### src/rtl/peripheral_wb_master_bb.sv
// rtl/peripheral_wb_master_bb.sv - Wishbone B3 burst master driven by a single command interface
//
// Purpose: turns one command (start address, beat count, direction, wrap mode)
// into a Wishbone classic cycle or an incrementing/wrapping burst. Write data
// arrives on a valid/ready stream, read data leaves as one-cycle pulses, and a
// done/err pulse closes every command.
//
// Ports:
//   wb_clk_i, wb_rst_i            clock, synchronous active-high reset
//   cmd_valid_i / cmd_ready_o     command handshake (ready only in IDLE)
//   cmd_adr_i, cmd_we_i,
//   cmd_len_i, cmd_bte_i          command fields (len 0 -> 1, len > MAX_BURST clamped)
//   wdat_valid_i / wdat_ready_o,
//   wdat_i                        write-data stream, one word per beat
//   rdat_valid_o, rdat_o          read-data pulse per acked read beat
//   done_o, err_o                 end-of-command pulse and its error status
//   wb_*_o / wb_*_i               Wishbone master outputs and slave responses
`timescale 1ns/1ps

module peripheral_wb_master_bb #(
  parameter int DW = 32,
  parameter int AW = 32,
  parameter int MAX_BURST = 16,
  parameter int RTY_LIMIT = 4,
  localparam int LW = $clog2(MAX_BURST) + 1
) (
  input  logic            wb_clk_i,
  input  logic            wb_rst_i,
  input  logic            cmd_valid_i,
  output logic            cmd_ready_o,
  input  logic [AW-1:0]   cmd_adr_i,
  input  logic            cmd_we_i,
  input  logic [LW-1:0]   cmd_len_i,
  input  logic [1:0]      cmd_bte_i,
  input  logic            wdat_valid_i,
  output logic            wdat_ready_o,
  input  logic [DW-1:0]   wdat_i,
  output logic            rdat_valid_o,
  output logic [DW-1:0]   rdat_o,
  output logic            done_o,
  output logic            err_o,
  output logic [AW-1:0]   wb_adr_o,
  output logic [DW-1:0]   wb_dat_o,
  output logic [DW/8-1:0] wb_sel_o,
  output logic            wb_we_o,
  output logic            wb_cyc_o,
  output logic            wb_stb_o,
  output logic [2:0]      wb_cti_o,
  output logic [1:0]      wb_bte_o,
  input  logic [DW-1:0]   wb_dat_i,
  input  logic            wb_ack_i,
  input  logic            wb_err_i,
  input  logic            wb_rty_i
);

  localparam int BW = DW / 8;
  localparam int RW = $clog2(RTY_LIMIT + 2);

  typedef enum logic [2:0] {IDLE, WDATA, BUS, GAP, FIN} state_t;

  state_t          state_q, state_d;
  logic [AW-1:0]   adr_q, adr_d;
  logic [DW-1:0]   dat_q, dat_d;
  logic            we_q, we_d;
  logic [1:0]      bte_q, bte_d;
  logic            multi_q, multi_d;
  logic [LW-1:0]   rem_q, rem_d;
  logic [RW-1:0]   rty_q, rty_d;
  logic            err_q, err_d;
  logic            cyc_q, cyc_d, stb_q, stb_d, weo_q, weo_d;
  logic [2:0]      cti_q, cti_d;
  logic [1:0]      bteo_q, bteo_d;
  logic            rdv_q, rdv_d, done_q, done_d, erro_q, erro_d;
  logic [DW-1:0]   rdat_q, rdat_d;
  logic [LW-1:0]   len_eff;
  logic [AW-1:0]   wrap_mask, adr_inc, adr_next;

  // Wrapping bursts only advance the low log2(W*B) address bits.
  always_comb begin
    wrap_mask = '0;
    case (bte_q)
      2'b01:   wrap_mask = AW'(4 * BW - 1);
      2'b10:   wrap_mask = AW'(8 * BW - 1);
      2'b11:   wrap_mask = AW'(16 * BW - 1);
      default: wrap_mask = '0;
    endcase
    adr_inc  = adr_q + AW'(BW);
    adr_next = (bte_q == 2'b00) ? adr_inc : ((adr_q & ~wrap_mask) | (adr_inc & wrap_mask));
  end

  always_comb begin
    len_eff = cmd_len_i;
    if (cmd_len_i == '0) begin
      len_eff = LW'(1);
    end else if (cmd_len_i > LW'(MAX_BURST)) begin
      len_eff = LW'(MAX_BURST);
    end
  end

  always_comb begin
    state_d = state_q;
    adr_d   = adr_q;
    dat_d   = dat_q;
    we_d    = we_q;
    bte_d   = bte_q;
    multi_d = multi_q;
    rem_d   = rem_q;
    rty_d   = rty_q;
    err_d   = err_q;
    rdv_d   = 1'b0;
    rdat_d  = rdat_q;
    case (state_q)
      IDLE: begin
        if (cmd_valid_i) begin
          adr_d   = cmd_adr_i;
          we_d    = cmd_we_i;
          bte_d   = cmd_bte_i;
          rem_d   = len_eff;
          multi_d = (len_eff > LW'(1));
          rty_d   = '0;
          err_d   = 1'b0;
          state_d = cmd_we_i ? WDATA : BUS;
        end
      end
      WDATA: begin
        if (wdat_valid_i) begin
          dat_d   = wdat_i;
          state_d = BUS;
        end
      end
      BUS: begin
        // A retry that would push the count past the limit ends the command as an error.
        if (wb_err_i || (wb_rty_i && rty_q >= RW'(RTY_LIMIT))) begin
          err_d   = 1'b1;
          state_d = FIN;
        end else if (wb_rty_i) begin
          rty_d   = rty_q + RW'(1);
          state_d = GAP;
        end else if (wb_ack_i) begin
          rem_d = rem_q - LW'(1);
          adr_d = adr_next;
          if (!we_q) begin
            rdv_d  = 1'b1;
            rdat_d = wb_dat_i;
          end
          if (rem_q == LW'(1)) begin
            state_d = FIN;
          end else begin
            state_d = we_q ? WDATA : BUS;
          end
        end
      end
      GAP:     state_d = BUS;
      FIN:     state_d = IDLE;
      default: state_d = IDLE;
    endcase

    // Bus outputs are derived from the next state so they register alongside it.
    cyc_d  = (state_d == WDATA) || (state_d == BUS);
    stb_d  = (state_d == BUS);
    weo_d  = cyc_d && we_d;
    cti_d  = 3'b000;
    bteo_d = 2'b00;
    if (cyc_d) begin
      cti_d  = (rem_d == LW'(1)) ? (multi_d ? 3'b111 : 3'b000) : 3'b010;
      bteo_d = multi_d ? bte_d : 2'b00;
    end
    done_d = (state_d == FIN);
    erro_d = (state_d == FIN) && err_d;
  end

  always_ff @(posedge wb_clk_i) begin
    if (wb_rst_i) begin
      state_q <= IDLE;
      adr_q   <= '0;
      dat_q   <= '0;
      we_q    <= 1'b0;
      bte_q   <= 2'b00;
      multi_q <= 1'b0;
      rem_q   <= '0;
      rty_q   <= '0;
      err_q   <= 1'b0;
      cyc_q   <= 1'b0;
      stb_q   <= 1'b0;
      weo_q   <= 1'b0;
      cti_q   <= 3'b000;
      bteo_q  <= 2'b00;
      rdv_q   <= 1'b0;
      rdat_q  <= '0;
      done_q  <= 1'b0;
      erro_q  <= 1'b0;
    end else begin
      state_q <= state_d;
      adr_q   <= adr_d;
      dat_q   <= dat_d;
      we_q    <= we_d;
      bte_q   <= bte_d;
      multi_q <= multi_d;
      rem_q   <= rem_d;
      rty_q   <= rty_d;
      err_q   <= err_d;
      cyc_q   <= cyc_d;
      stb_q   <= stb_d;
      weo_q   <= weo_d;
      cti_q   <= cti_d;
      bteo_q  <= bteo_d;
      rdv_q   <= rdv_d;
      rdat_q  <= rdat_d;
      done_q  <= done_d;
      erro_q  <= erro_d;
    end
  end

  assign cmd_ready_o  = (state_q == IDLE);
  assign wdat_ready_o = (state_q == WDATA);
  assign rdat_valid_o = rdv_q;
  assign rdat_o       = rdat_q;
  assign done_o       = done_q;
  assign err_o        = erro_q;
  assign wb_adr_o     = adr_q;
  assign wb_dat_o     = dat_q;
  assign wb_sel_o     = '1;
  assign wb_we_o      = weo_q;
  assign wb_cyc_o     = cyc_q;
  assign wb_stb_o     = stb_q;
  assign wb_cti_o     = cti_q;
  assign wb_bte_o     = bteo_q;

endmodule

### config.mk
export PLATFORM = asap7
export DESIGN_NAME = peripheral_wb_master_bb
export DESIGN_NICKNAME = d
export VERILOG_FILES = /design/src/rtl/peripheral_wb_master_bb.sv
export SDC_FILE = /design/constraint.sdc
export NUM_CORES = 1
export LEC_CHECK = 0
export BUFFER_PORTS_ARGS = -buffer_cell BUFx2_ASAP7_75t_R
export CAP_MARGIN = 20
export CORE_MARGIN = 0.5
export CORE_UTILIZATION = 35
export CORNER = BC
export CTS_CLUSTER_SIZE = 14
export DETAILED_ROUTE_END_ITERATION = 12
export PLACE_DENSITY = 0.68
export RECOVER_POWER = 25
export SYNTH_ARGS = -nofsm -noshare
export SYNTH_HDL_FRONTEND = slang
export SYNTH_SLANG_ARGS = --single-unit
### constraint.sdc
# times in ps, capacitances in fF
create_clock -name wb_clk_i -period 220 [get_ports wb_clk_i]
set_input_delay 22 -clock wb_clk_i [delete_from_list [all_inputs] [get_ports wb_clk_i]]
set_output_delay 22 -clock wb_clk_i [all_outputs]
set_load 1 [all_outputs]
-- After elaboration in Yosys (flattened, before gate mapping)
Cells that the tools add are included.
- add/sub/neg operators: 3
- reduce and logical (&&, ||, !) cells: 17
- multiply operators: 0
- bitwise logic cells: 12
- eq/ne operators: 16
- magnitude comparators: 3
- muxes and demuxes: 39
- shifts and indexed selects: 0
- divide/modulo/power cells: 0
- operators by type and width (cell ; number):
    $mux W32 ; 5
    $and A32 B32 Y32 ; 2
    $pmux W32 S2 ; 1
    $add A32 B3 Y32 const B ; 1
    $not A32 Y32 ; 1
    $or A32 B32 Y32 ; 1
    $mux W3 ; 10
    $mux W5 ; 6
    $pmux W6 S3 ; 1
    $pmux W3 S4 ; 1
    $eq A5 B1 Y1 const B ; 2
    $mux W2 ; 5
    $ne A2 B2 Y1 const B ; 5
    $pmux W5 S2 ; 1
    $reduce_and A5 Y1 ; 2
    $eq A3 B2 Y1 const B ; 3
    $not A1 Y1 ; 8
    $mux W1 ; 7
    $eq A3 B1 Y1 const B ; 2
    $pmux W3 S2 ; 1
    $reduce_or A3 Y1 ; 2
    $gt A5 B1 Y1 const B ; 1
    $gt A5 B5 Y1 const B ; 1
    $logic_not A5 Y1 ; 1
    other kinds (16) ; 20
- output and inout bits: 113
- logic and storage cells: 109
- bits in latches: 0
- bits of input ports: 111
- memories kept: 0
- ROM bits: 0
- register bits after elaboration: 123
- bits in writable memories: 0

-- Longest topological paths before layout
Gate-level depths: netlist of run 1.
- depth in word-level cells: 10
- gate-level depth with buffers: 8
- mapped depth without buffers: 6

-- Worst setup path before layout of run 1
OpenSTA, ideal clock, no wires.
- path kind: flip-flop to flip-flop
- start point: reg adr_q[11], in the netlist wb_adr_o[11]
- end point: reg adr_q[23], in the netlist wb_adr_o[23]
- clock period less this slack: 248.4 ps
- path buffers: 1
- setup slack: -28.4 ps
- required time: 205.0 ps
- stages on the path, launching flop included: 8
- data arrival time: 233.3 ps
- library setup time: 15.0 ps
- cells stage by stage: DFFHQNx1 > OR5x1 > OR5x1 > BUFx6f > OR5x1 > OA211x2 > AOI211x1 > OA21x2
- longest elaborated chain between the ends: 8
- RTL lines (item ; RTL line ; text):
    start, declared ; 62 ; logic [AW-1:0] adr_q, adr_d;
    start signal, assigned ; 194 ; adr_q <= adr_d;
    $add A32 B3 Y32 * ; 87 ; adr_inc = adr_q + AW'(BW);
    $and A32 B32 Y32 ; 88 ; adr_next = (bte_q == 2'b00) ? adr_inc : ((adr_q & ~wrap_mask) | (adr_inc & wrap_mask));
    $or A32 B32 Y32 ; 88 ;
    $mux W32 * ; 88 ;
    $mux W32 * ; 139 ; end else if (wb_ack_i) begin
    $mux W32 * ; 136 ; end else if (wb_rty_i) begin
    $mux W32 * ; 133 ; if (wb_err_i || (wb_rty_i && rty_q >= RW'(RTY_LIMIT))) begin
    $pmux W32 S2 * ; 112 ; case (state_q)
Mark *: on every way between the ends. The rest lies on a longest branch, timed or not. The select of a mux whose other input is x is not followed.
A chain may end at the register's enable or synchronous reset.

-- Worst setup path after layout of run 1
- start point: reg state_q[0]
- end point: reg rdat_q[7], in the netlist rdat_o[7]
- longest elaborated chain between the ends: 2
- RTL lines (item ; RTL line ; text):
    start, declared ; 61 ; state_t state_q, state_d;
    start signal, assigned ; 193 ; state_q <= state_d;
    $eq A3 B2 Y1 ; 112 ;
    $reduce_and A5 Y1 (no source line) ; -- ;
    end signal, assigned ; 208 ; rdat_q <= rdat_d;
    end, declared ; 74 ; logic [DW-1:0] rdat_q, rdat_d;
Every way passes these cells.

==> results of run 1 <==
-- power groups by stage --
stage	logic [mW]	clock network (mW)	registers [mW]
2_1_floorplan	0.296	0	0.967
3_5_place_dp	0.466	0	0.962
6_report	0.547	1.02	0.939
5_1_grt	0.570	1.06	0.941
3_3_place_gp	0.466	0	0.962
4_1_cts	0.538	1.04	0.939
-- critical path, delay by kind of cell (launching register included) --
| family | cells | cell delay (ps) |
|---|---|---|
| compound gates | 1 | 21 |
| buf+inv | 1 | 24 |
| flops | 1 | 47 |
| simple gates | 4 | 95 |
-- path summary, 6_finish.rpt --
path	startpoint	to	cells after the start
min reg2reg	err_q	err_q	2
min	cmd_adr_i[16]	wb_adr_o[16]	4
max	state_q[0]	rdat_o[7]	6
max reg2reg	state_q[0]	rdat_o[7]	6
-- metrics by stage --
step           TNS, ps  utilization, %  setup WS (ps)  std cells
3_5_place_dp    -28.91           44.21         -6.758       1052
5_1_grt         -12.47           52.18         -5.650       1272
2_1_floorplan   -96.23               -         -25.05        709
3_3_place_gp    -22.72           44.21         -5.913       1052
6_report        -4.833           52.18         -2.477       1272
4_1_cts              0           51.84     -0.0006384       1264
-- flip-flops by register name (all words and copies together), names as in the netlist, 2 cells and up --
register	count
rty_q	3
wb_dat_o	32
wb_bte_o	2
rdat_o	32
wb_adr_o	32
rem_q	5
state_q	3
wb_cti_o	2
bte_q	2
-- cell type report --
| cell class | count | area share [%] |
|---|---|---|
| tie cells | 4 | 0.1367 |
| repair buffers | 465 | 27.92 |
| clock buffers | 29 | 4.205 |
| multi-input cells | 402 | 32.81 |
| well taps | 116 | 2.644 |
| inverters | 132 | 4.535 |
| clock inverters | 3 | 0.1709 |
| flip-flops and latches | 121 | 27.59 |
-- what timing repair did --
item | in CTS | in global routing
gates resized for setup | 0 | 3
setup buffers | 0 | 7
gates cloned | 0 | 0
endpoints found under the hold margin | 104 | 1
hold buffers | 180 | 1
setup endpoints to repair | 4 | 23
pin swaps | 3 | 5
-- metal layers --
metal	vias up	global-route usage (%)	wire [um]
M1	3274	-	-
M2	4152	21.51	820
M3	530	19.45	1083
M4	166	2.381	190
M5	0	3.541	116
M6	0	0	0
M7	-	0	0
-- Yosys cell counts, drive strengths merged, types with 2 or more instances --
cell    count  area share [%]
INV       132             6.7
DFFHQN    121              41
NAND2      88             8.9
OA211      87              12
BUF        50             4.4
AO21       31             3.1
AO32       21             2.8
AND2       19             1.9
NOR2       19             1.9
OR2        17             1.7
OR4        16             1.9
AND3       13             1.3
OA21       13             1.5
OR3        13             1.3
AOI21      10             1.3
AO22        8             1.2
OAI21       8             1.1
AND4        7            0.82
AOI211      7             1.4
OR5         7            0.94
AO221       5            0.84
OAI22       3            0.50
XNOR2       3            0.55
AO31        2            0.54
NOR3        2            0.37
-- cells by family after synthesis --
| group | Yosys count | share of synthesized area (%) |
|---|---|---|
| xor+xnor | 3 | 0.5550 |
| flops | 121 | 40.70 |
| other cells | 1 | 0.05045 |
| compound gates | 197 | 26.47 |
| buf+inv | 182 | 11.02 |
| simple gates | 202 | 21.21 |
==> reports/metrics.cfg, run 1 <==
[yosys]
postSynthRegisterBits=121
syn_area_per_cell_um2=0.1228
synth_flop_cell=DFFHQNx1
yosys_warnings=1
number_of_distinct_library_cell_variants_in_the_gate_level_netlist_after_synthesis=33
portion_of_the_post_synthesis_area_used_by_sequential_elements_pct=40.70
syn-cell-area_um2=86.69
number_of_standard_cells_after_synthesis=706
postSynth.asyncResetShare_pct=0

[pwr]
internal_power_mw=1.885
share_seq_of_total_power_pct=37.5
cellPowerDensity_mw_per_mm2=19580
vdd_ir_drop_max_mv=7.082
finalPower_mw=2.506
static_leakage_nw=83.29
power_switching_mw=0.6209
power_frac_comb_pct=21.8
power.share.switching_pct=24.78
power_frac_clock_pct=40.7

[cells_and_area]
fillCellCount=1175
drive_gt1_share_pct=56.06
multi_input_combinational_cell_area_um2=41.98
postLayoutCellArea_um2=128.0
antenna_diode_count=0
layout.cells.most_common_list=404 x BUFx2, 130 x INVx1, 120 x DFFHQNx1, 87 x NAND2x1, 87 x OA211x2
area.sequential_um2=35.30
layout.cells.most_common=BUFx2
number_of_nets_in_the_final_layout=1254
area_growth_syn_to_layout_pct=47.59

[floorplanning]
die_y_um=16.74
num_io_pins=224
core-area_um2=245.2
std_cell_rows=58
fp.dieW_um=16.74
initial_core_util_pct=35.35
floorplan_die_area_um2=280.2

[global_routing]
first_global_vias=7846
globalRouteTotalUtil_pct=9.599
pin_count_of_the_biggest_net_entering_global_routing=45
grt_overflow=0
wire_length_of_the_first_global_routing_pass_um=3547

[drt]
ant_nets=0
drt_first_iter_violations=148
routedWlPerCell_um=1.738
drcViolationCount=0
vias_per_cell=6.385
first_pass_iters=4
wirelength_um=2211
via_count=8122

[placed_design]
place_hpwl_um=1534
postPlaceCellArea_um2=108.4
numPortBuffers=219
gp_weighted_congestion=0.5541

[timing]
worst-slew-pin-transition_ps=78.24
number_of_max_slew_violations_in_the_final_report=0
finalSetupViolations=5
rsz0062_at_grt=true
whs_ps=1.939
hold_viol_final=0
relSlewSlack_pct=75.55
post-route-min-period_ps=222.5
finalClockSkew_ps=4.019
max_freq_mhz=4495
finalWorstSetupSlack_ps=-2.477
fin_crit_sh_pct=101.1

[flow_run]
maxCapViolations=0

[outcome]
failed_checks=negative setup slack
status=finished with violations

[critical_path]
cp_max_fo=44
setup.worst_path.start_class=register
critical_path.most_common_cell=NAND2x1
worst_reg2reg_setup_slack_ps=-2
critical_path.cell_chain=AND2x4, NAND2x1, OR5x2, BUFx24, NAND2x1, OA211x2
cp_slowest_stage_delay_ps=47
crit_arrival_ps=274
critPathRequiredTime_ps=272
worstSetupEndpointType=register
classification_of_the_worst_setup_path=register to register
cpMaxStageDelayCell=DFFHQNx1

[clock_network]
cts_num_sinks=121
tritoncts=built
cts-buffers-inserted=17
ctsHtreeMaxLevel=4
clkSlewWorstSetupHoldPaths_ps=11
cts-root-to-sink-buffers=2
clockRootBuffer=BUFx4
clk_latency_ps=61

[min_path]
worst_hold_class=input port to register

(Power assumes the default switching activity.)
==> run 2: changes to the inputs <==
CORE_ASPECT_RATIO = 1.25   (was not set)
CORE_UTILIZATION = 30   (was 35)
PLACE_DENSITY = 0.61   (was 0.68)
clock period = 190 ps   (was 220 ps; I/O delays follow)
==> run 2 against run 1 <==
Effect of this change:
- the run still ends with negative setup slack unresolved
- setup slack worse by 30 ps
- routed wire length up 25%
- global-route usage up 0.39 points
- final cell count up 15%
- via count up 12%
- register-to-register slack worse by 30 ps
- largest power group unchanged
==> reports/metrics.cfg, run 2 (synthesized netlist as in run 1, its figures left out) <==
[clock_network]
cts_num_sinks=121  ; unchanged
clkSlewWorstSetupHoldPaths_ps=13  ; about the same
cts-root-to-sink-buffers=2  ; unchanged
cts-buffers-inserted=17  ; unchanged
clk_latency_ps=63  ; +2 ps
ctsHtreeMaxLevel=4  ; unchanged
tritoncts=built
clockRootBuffer=BUFx4

[floorplanning]
num_io_pins=224  ; unchanged
fp.dieW_um=16.20  ; -3.2%
core-area_um2=285.8  ; +17%
std_cell_rows=70  ; +21%
initial_core_util_pct=30.34  ; -5.0 points
die_y_um=20.01  ; +20%
floorplan_die_area_um2=324.2  ; +16%

[timing]
number_of_max_slew_violations_in_the_final_report=0  ; unchanged
finalClockSkew_ps=5.030  ; +1.010 ps
setup_tns_ps=-1074  ; -1069 ps
hold_viol_final=0  ; unchanged
rsz0062_at_grt=true
post-route-min-period_ps=222.0  ; -0.4668 ps
relSlewSlack_pct=81.47  ; +5.9 points
max_freq_mhz=4504  ; +0.21%
finalSetupViolations=80  ; +75
fin_crit_sh_pct=116.8  ; +16 points
worst-slew-pin-transition_ps=59.30  ; -18.94 ps
finalWorstSetupSlack_ps=-32.01  ; -29.53 ps

[cells_and_area]
post-route-util_pct=51.74  ; -0.44 points
area.sequential_um2=35.30  ; unchanged
multi_input_combinational_cell_area_um2=45.07  ; +7.4%
postLayoutCellArea_um2=147.9  ; +16%
layout.cells.most_common=BUFx2
drive_gt1_share_pct=65.22  ; +9.2 points
antenna_diode_count=0  ; unchanged
layout.cells.most_common_list=477 x BUFx2, 128 x INVx1, 120 x DFFHQNx1, 105 x BUFx3, 87 x OA211x2
fillCellCount=1336  ; +14%
area_growth_syn_to_layout_pct=70.55
number_of_nets_in_the_final_layout=1415  ; +13%

[min_path]
hold_path_end=wb_adr_o[2]
worstHoldPathCells=4  ; unchanged
worst_hold_class=input port to register
hold_start=cmd_adr_i[2]

[critical_path]
worst_reg2reg_setup_slack_ps=-32  ; -30 ps
setup.worst_path.start_class=register
classification_of_the_worst_setup_path=register to register
timing.rr.end=wb_adr_o[19]
cp_max_fo=6  ; -86%
crit_arrival_ps=275  ; about the same
critPathRequiredTime_ps=243  ; -29 ps
timing.reg2reg.worst_path_depth=7  ; +1
critical_register_to_register_path_startpoint=wb_adr_o[5]
worstSetupEndpointType=register

[drt]
via_count=9123  ; +12%
vias_per_cell=6.261  ; -1.9%
ant_nets=0  ; unchanged
drt_first_iter_violations=164  ; +11%
routedWlPerCell_um=1.901  ; +9.4%
wirelength_um=2770  ; +25%
first_pass_iters=4  ; unchanged
drcViolationCount=0  ; unchanged

[global_routing]
globalRouteTotalUtil_pct=9.990  ; +0.39 points
grt_overflow=0  ; unchanged
wire_length_of_the_first_global_routing_pass_um=4188  ; +18%
pin_count_of_the_biggest_net_entering_global_routing=41  ; -8.9%
first_global_vias=8721  ; +11%

[pwr]
static_leakage_nw=104.1  ; +25%
vdd_ir_drop_max_mv=13.23  ; +87%
cellPowerDensity_mw_per_mm2=22370  ; +14%

[placed_design]
dp_worst_setup_slack_ps=-39.12  ; -32.36 ps
gp_weighted_congestion=0.5492  ; -0.88%
postPlaceCellArea_um2=116.1  ; +7.1%
place_hpwl_um=1709  ; +11%
numPortBuffers=219  ; unchanged

[outcome]
failed_checks=negative setup slack
status=finished with violations

[flow_run]
maxCapViolations=0  ; unchanged

-- run 2: report_power, final --
| group | internal, mW | switching [mW] |
|---|---|---|
| Combinational | 0.459 | 0.331 |
| Clock | 0.993 | 0.436 |
| Sequential | 1.05 | 0.0368 |
-- run 2: worst max path at each step --
stage,slack (ps),end,startpoint,cells after the start
finish,-32,wb_adr_o[19],wb_adr_o[5],7
detailed placement,-39,wb_adr_o[19],wb_adr_o[5],7
floorplan,-55,wb_adr_o[23],wb_adr_o[2],7
global route,-35,wb_adr_o[19],wb_adr_o[5],7
global placement,-37,wb_adr_o[19],wb_adr_o[12],7
CTS,-30,wb_adr_o[29],wb_adr_o[2],7
-- run 2: cell type report --
type,count,area share (%)
Clock buffer,28,4.437
Clock inverter,4,0.1972
Timing Repair Buffer,624,34.14
Sequential cell,121,23.87
Multi-Input combinational cell,404,30.48
Tap cell,140,2.761
Inverter,132,3.994
Tie cell,4,0.1183
-- run 2: worst max-delay path: stages (launching register included) --
cell      delay, ps
DFFHQNx1         38
OR4x1            31
OR5x1            39
BUFx3            20
OR5x1            34
OAI22x1          13
AO21x1           15
AND3x1           18
-- run 2: through the flow --
stage                     instances  hold WS, ps  total power, mW
after floorplan                 709        16.75            1.483
after global placement         1135        38.59            1.724
after detailed placement       1135        37.95            1.725
after CTS                      1435       -1.259            3.282
after global routing           1457      0.09824            3.388
final                          1457        2.489            3.307
-- run 2: routing by layer --
| layer | GRT usage, % | routed length, um |
|---|---|---|
| M7 | 0 | 0 |
| M6 | 0 | 0 |
| M5 | 2.952 | 101 |
| M4 | 2.533 | 225 |
| M3 | 22.10 | 1485 |
| M2 | 20.56 | 957 |
-- run 2: what timing repair did --
| item | in CTS | in global routing |
|---|---|---|
| endpoints found under the setup margin | 75 | 104 |
| hold buffers | 240 | 14 |
| gates cloned | 8 | 6 |
| endpoints found under the hold margin | 116 | 14 |
| pin swaps | 38 | 41 |
| resized for setup | 44 | 46 |
| setup buffers | 21 | 8 |
==> run 3: changes to the inputs <==
CELL_PAD_IN_SITES_DETAIL_PLACEMENT = 1   (was not set)
CELL_PAD_IN_SITES_GLOBAL_PLACEMENT = 2   (was not set)
CORE_UTILIZATION = 28   (was 30)
PLACE_DENSITY = 0.83   (was 0.61)
==> run 3 against run 2 <==
Effect of this change:
- the run still ends with negative setup slack unresolved
- first-iteration DRC count is 40% lower
- critical path depth is 1 lower
- utilization is 3.1 points lower
- die area is 6.7% higher
- critical path type unchanged
- critical endpoint is now wb_adr_o[31]
==> reports/metrics.cfg, run 3 (synthesized netlist as in run 1, its figures left out) <==
[critical_path]
critical_path.cell_chain=OR5x1, OR5x1, OR5x1, OR4x1, AO22x2, AOI21x1
cpMaxStageDelayCell=OR5x1
worst_reg2reg_setup_slack_ps=-34  ; -2 ps
classification_of_the_worst_setup_path=register to register
cp_slowest_stage_delay_ps=41  ; +2 ps
crit_arrival_ps=273  ; -2 ps
cp_max_fo=4  ; -2
critical_register_to_register_path_startpoint=wb_adr_o[13]
cp-endpoint=wb_adr_o[31]
timing.reg2reg.worst_path_depth=6  ; -1
critical_path.most_common_cell=OR5x1
worstSetupEndpointType=register
critPathRequiredTime_ps=239  ; -4 ps
setup.worst_path.start_class=register
timing.critical_path.from=wb_adr_o[13]
timing.rr.end=wb_adr_o[31]

[floorplanning]
core-area_um2=304.4  ; +6.5%
fp.dieW_um=16.74  ; +3.3%
die_y_um=20.67  ; +3.3%
floorplan_die_area_um2=346.0  ; +6.7%
num_io_pins=224  ; unchanged
std_cell_rows=72  ; +2.9%
initial_core_util_pct=28.48  ; -1.9 points

[clock_network]
cts_num_sinks=121  ; unchanged
cts-buffers-inserted=17  ; unchanged
cts-root-to-sink-buffers=2  ; unchanged
clk_latency_ps=63  ; about the same
clkSlewWorstSetupHoldPaths_ps=12  ; about the same
ctsHtreeMaxLevel=4  ; unchanged
clockRootBuffer=BUFx4
tritoncts=built

[placed_design]
numPortBuffers=219  ; unchanged
placed_cells=1124  ; -0.97%
gp_weighted_congestion=0.5551  ; +1.1%
place_hpwl_um=1834  ; +7.3%
dp_worst_setup_slack_ps=-42.30  ; -3.182 ps

[cells_and_area]
antenna_diode_count=0  ; unchanged
drive_gt1_share_pct=65.64  ; +0.42 points
area_growth_syn_to_layout_pct=70.70  ; about the same
layout.cells.most_common_list=473 x BUFx2, 126 x INVx1, 120 x DFFHQNx1, 87 x OA211x2, 87 x BUFx3
number_of_nets_in_the_final_layout=1399  ; -1.1%
post-route-util_pct=48.61  ; -3.1 points
layout.cells.most_common=BUFx2
finalNonFillerCells=1445  ; -0.82%

[global_routing]
first_global_vias=9177  ; +5.2%
globalRouteTotalUtil_pct=10.36  ; +0.37 points
grt_overflow=0  ; unchanged
gr_m2_demand_resource_pct=20.15  ; -0.41 points
wire_length_of_the_first_global_routing_pass_um=4568  ; +9.1%
global_route.usage.m3_pct=24.21  ; +2.1 points
grt_busiest_layer=M3
grt_util_m4_pct=2.561  ; +0.028 points
pin_count_of_the_biggest_net_entering_global_routing=45  ; +9.8%

[timing]
finalWorstSetupSlack_ps=-33.98  ; -1.975 ps
max_freq_mhz=4465  ; -0.88%
finalClockSkew_ps=3.973  ; -1.057 ps
number_of_max_slew_violations_in_the_final_report=0  ; unchanged
finalSetupViolations=100  ; +25%
rsz0062_at_grt=true
hold_viol_final=0  ; unchanged
worst-slew-pin-transition_ps=90.49  ; +31.19 ps
fin_crit_sh_pct=117.9  ; +1.0 points
setup_tns_ps=-1600  ; -525.7 ps
post-route-min-period_ps=224.0  ; +1.975 ps
whs_ps=2.491  ; +0.002450 ps
relSlewSlack_pct=71.72  ; -9.7 points

[drt]
drt_first_iter_violations=98  ; -40%
first_pass_iters=4  ; unchanged
via_count=8939  ; -2.0%
vias_per_cell=6.186  ; -1.2%
drcViolationCount=0  ; unchanged
ant_nets=0  ; unchanged
wirelength_um=3100  ; +12%
routedWlPerCell_um=2.145  ; +13%

[pwr]
vdd_ir_drop_max_mv=11.02  ; -17%
static_leakage_nw=105.3  ; +1.2%
cellPowerDensity_mw_per_mm2=22060  ; -1.4%

[outcome]
failed_checks=negative setup slack
status=finished with violations

[min_path]
worst_hold_class=input port to register

[flow_run]
maxCapViolations=0  ; unchanged

## run 3: cell types whose count changed in the layout (fill, tap and decap cells not counted), moves of 4 or more
cell,previous run,this run
NAND2x1,48,40
BUFx3,105,87
BUFx4,1,6
BUFx2,477,473
NAND2x2,40,48
BUFx12f,3,9
## run 3: cell type report
type                    instances  area [um2]
flip-flops and latches        121       35.30
fillers                      2125       156.4
clock buffers                  27       6.211
multi-input cells             403       45.69
clock inverters                 5      0.3645
well taps                     144       4.199
inverters                     132       5.905
repair buffers                609       50.14
tie cells                       4      0.1750
## run 3: where the power goes
group | total (mW) | switching, mW | internal (mW)
Sequential | 1.09 | 0.0394 | 1.05
Combinational | 0.793 | 0.334 | 0.459
Clock | 1.38 | 0.444 | 0.938
Total | 3.27 | 0.818 | 2.45
## run 3: critical path: cells and delay by family (launching register included)
family	cells	cell delay, ps
AO/OA/AOI/OAI	2	27
flip-flops	1	38
AND/OR/NAND/NOR	4	145
## run 3: how the worst min path moves through the flow
stage	startpoint	endpoint	slack, ps	depth (start not counted)
finish	cmd_len_i[2]	rem_q[2]	2	5
floorplan	wb_rst_i	multi_q	17	1
global route	cmd_len_i[3]	rem_q[3]	0.4	5
global placement	cmd_adr_i[11]	wb_adr_o[11]	39	2
CTS	wb_dat_i[3]	rdat_o[3]	-0.3	4
detailed placement	cmd_adr_i[11]	wb_adr_o[11]	38	2
## run 3: routing by layer
layer	part of all wire (%)	routed length [um]
M7	0	0
M6	0	0
M5	3.4	105
M4	6.4	199
M3	56	1751
M2	34	1044
## run 3: per-stage QoR
stage	total power, mW	cell area (um2)
finish	3.265	148.0
detailed placement	1.714	115.0
global placement	1.711	115.0
CTS	3.238	144.8
global route	3.344	148.0
floorplan	1.483	89.42
## run 3: repair_timing
action                                  4_1_cts  5_1_grt
setup buffers                                21        5
pin swaps                                    56       20
resized for setup                            63       37
endpoints found under the setup margin       99      101
cloned                                       13        2
hold buffers                                239       11
endpoints found under the hold margin       115       11
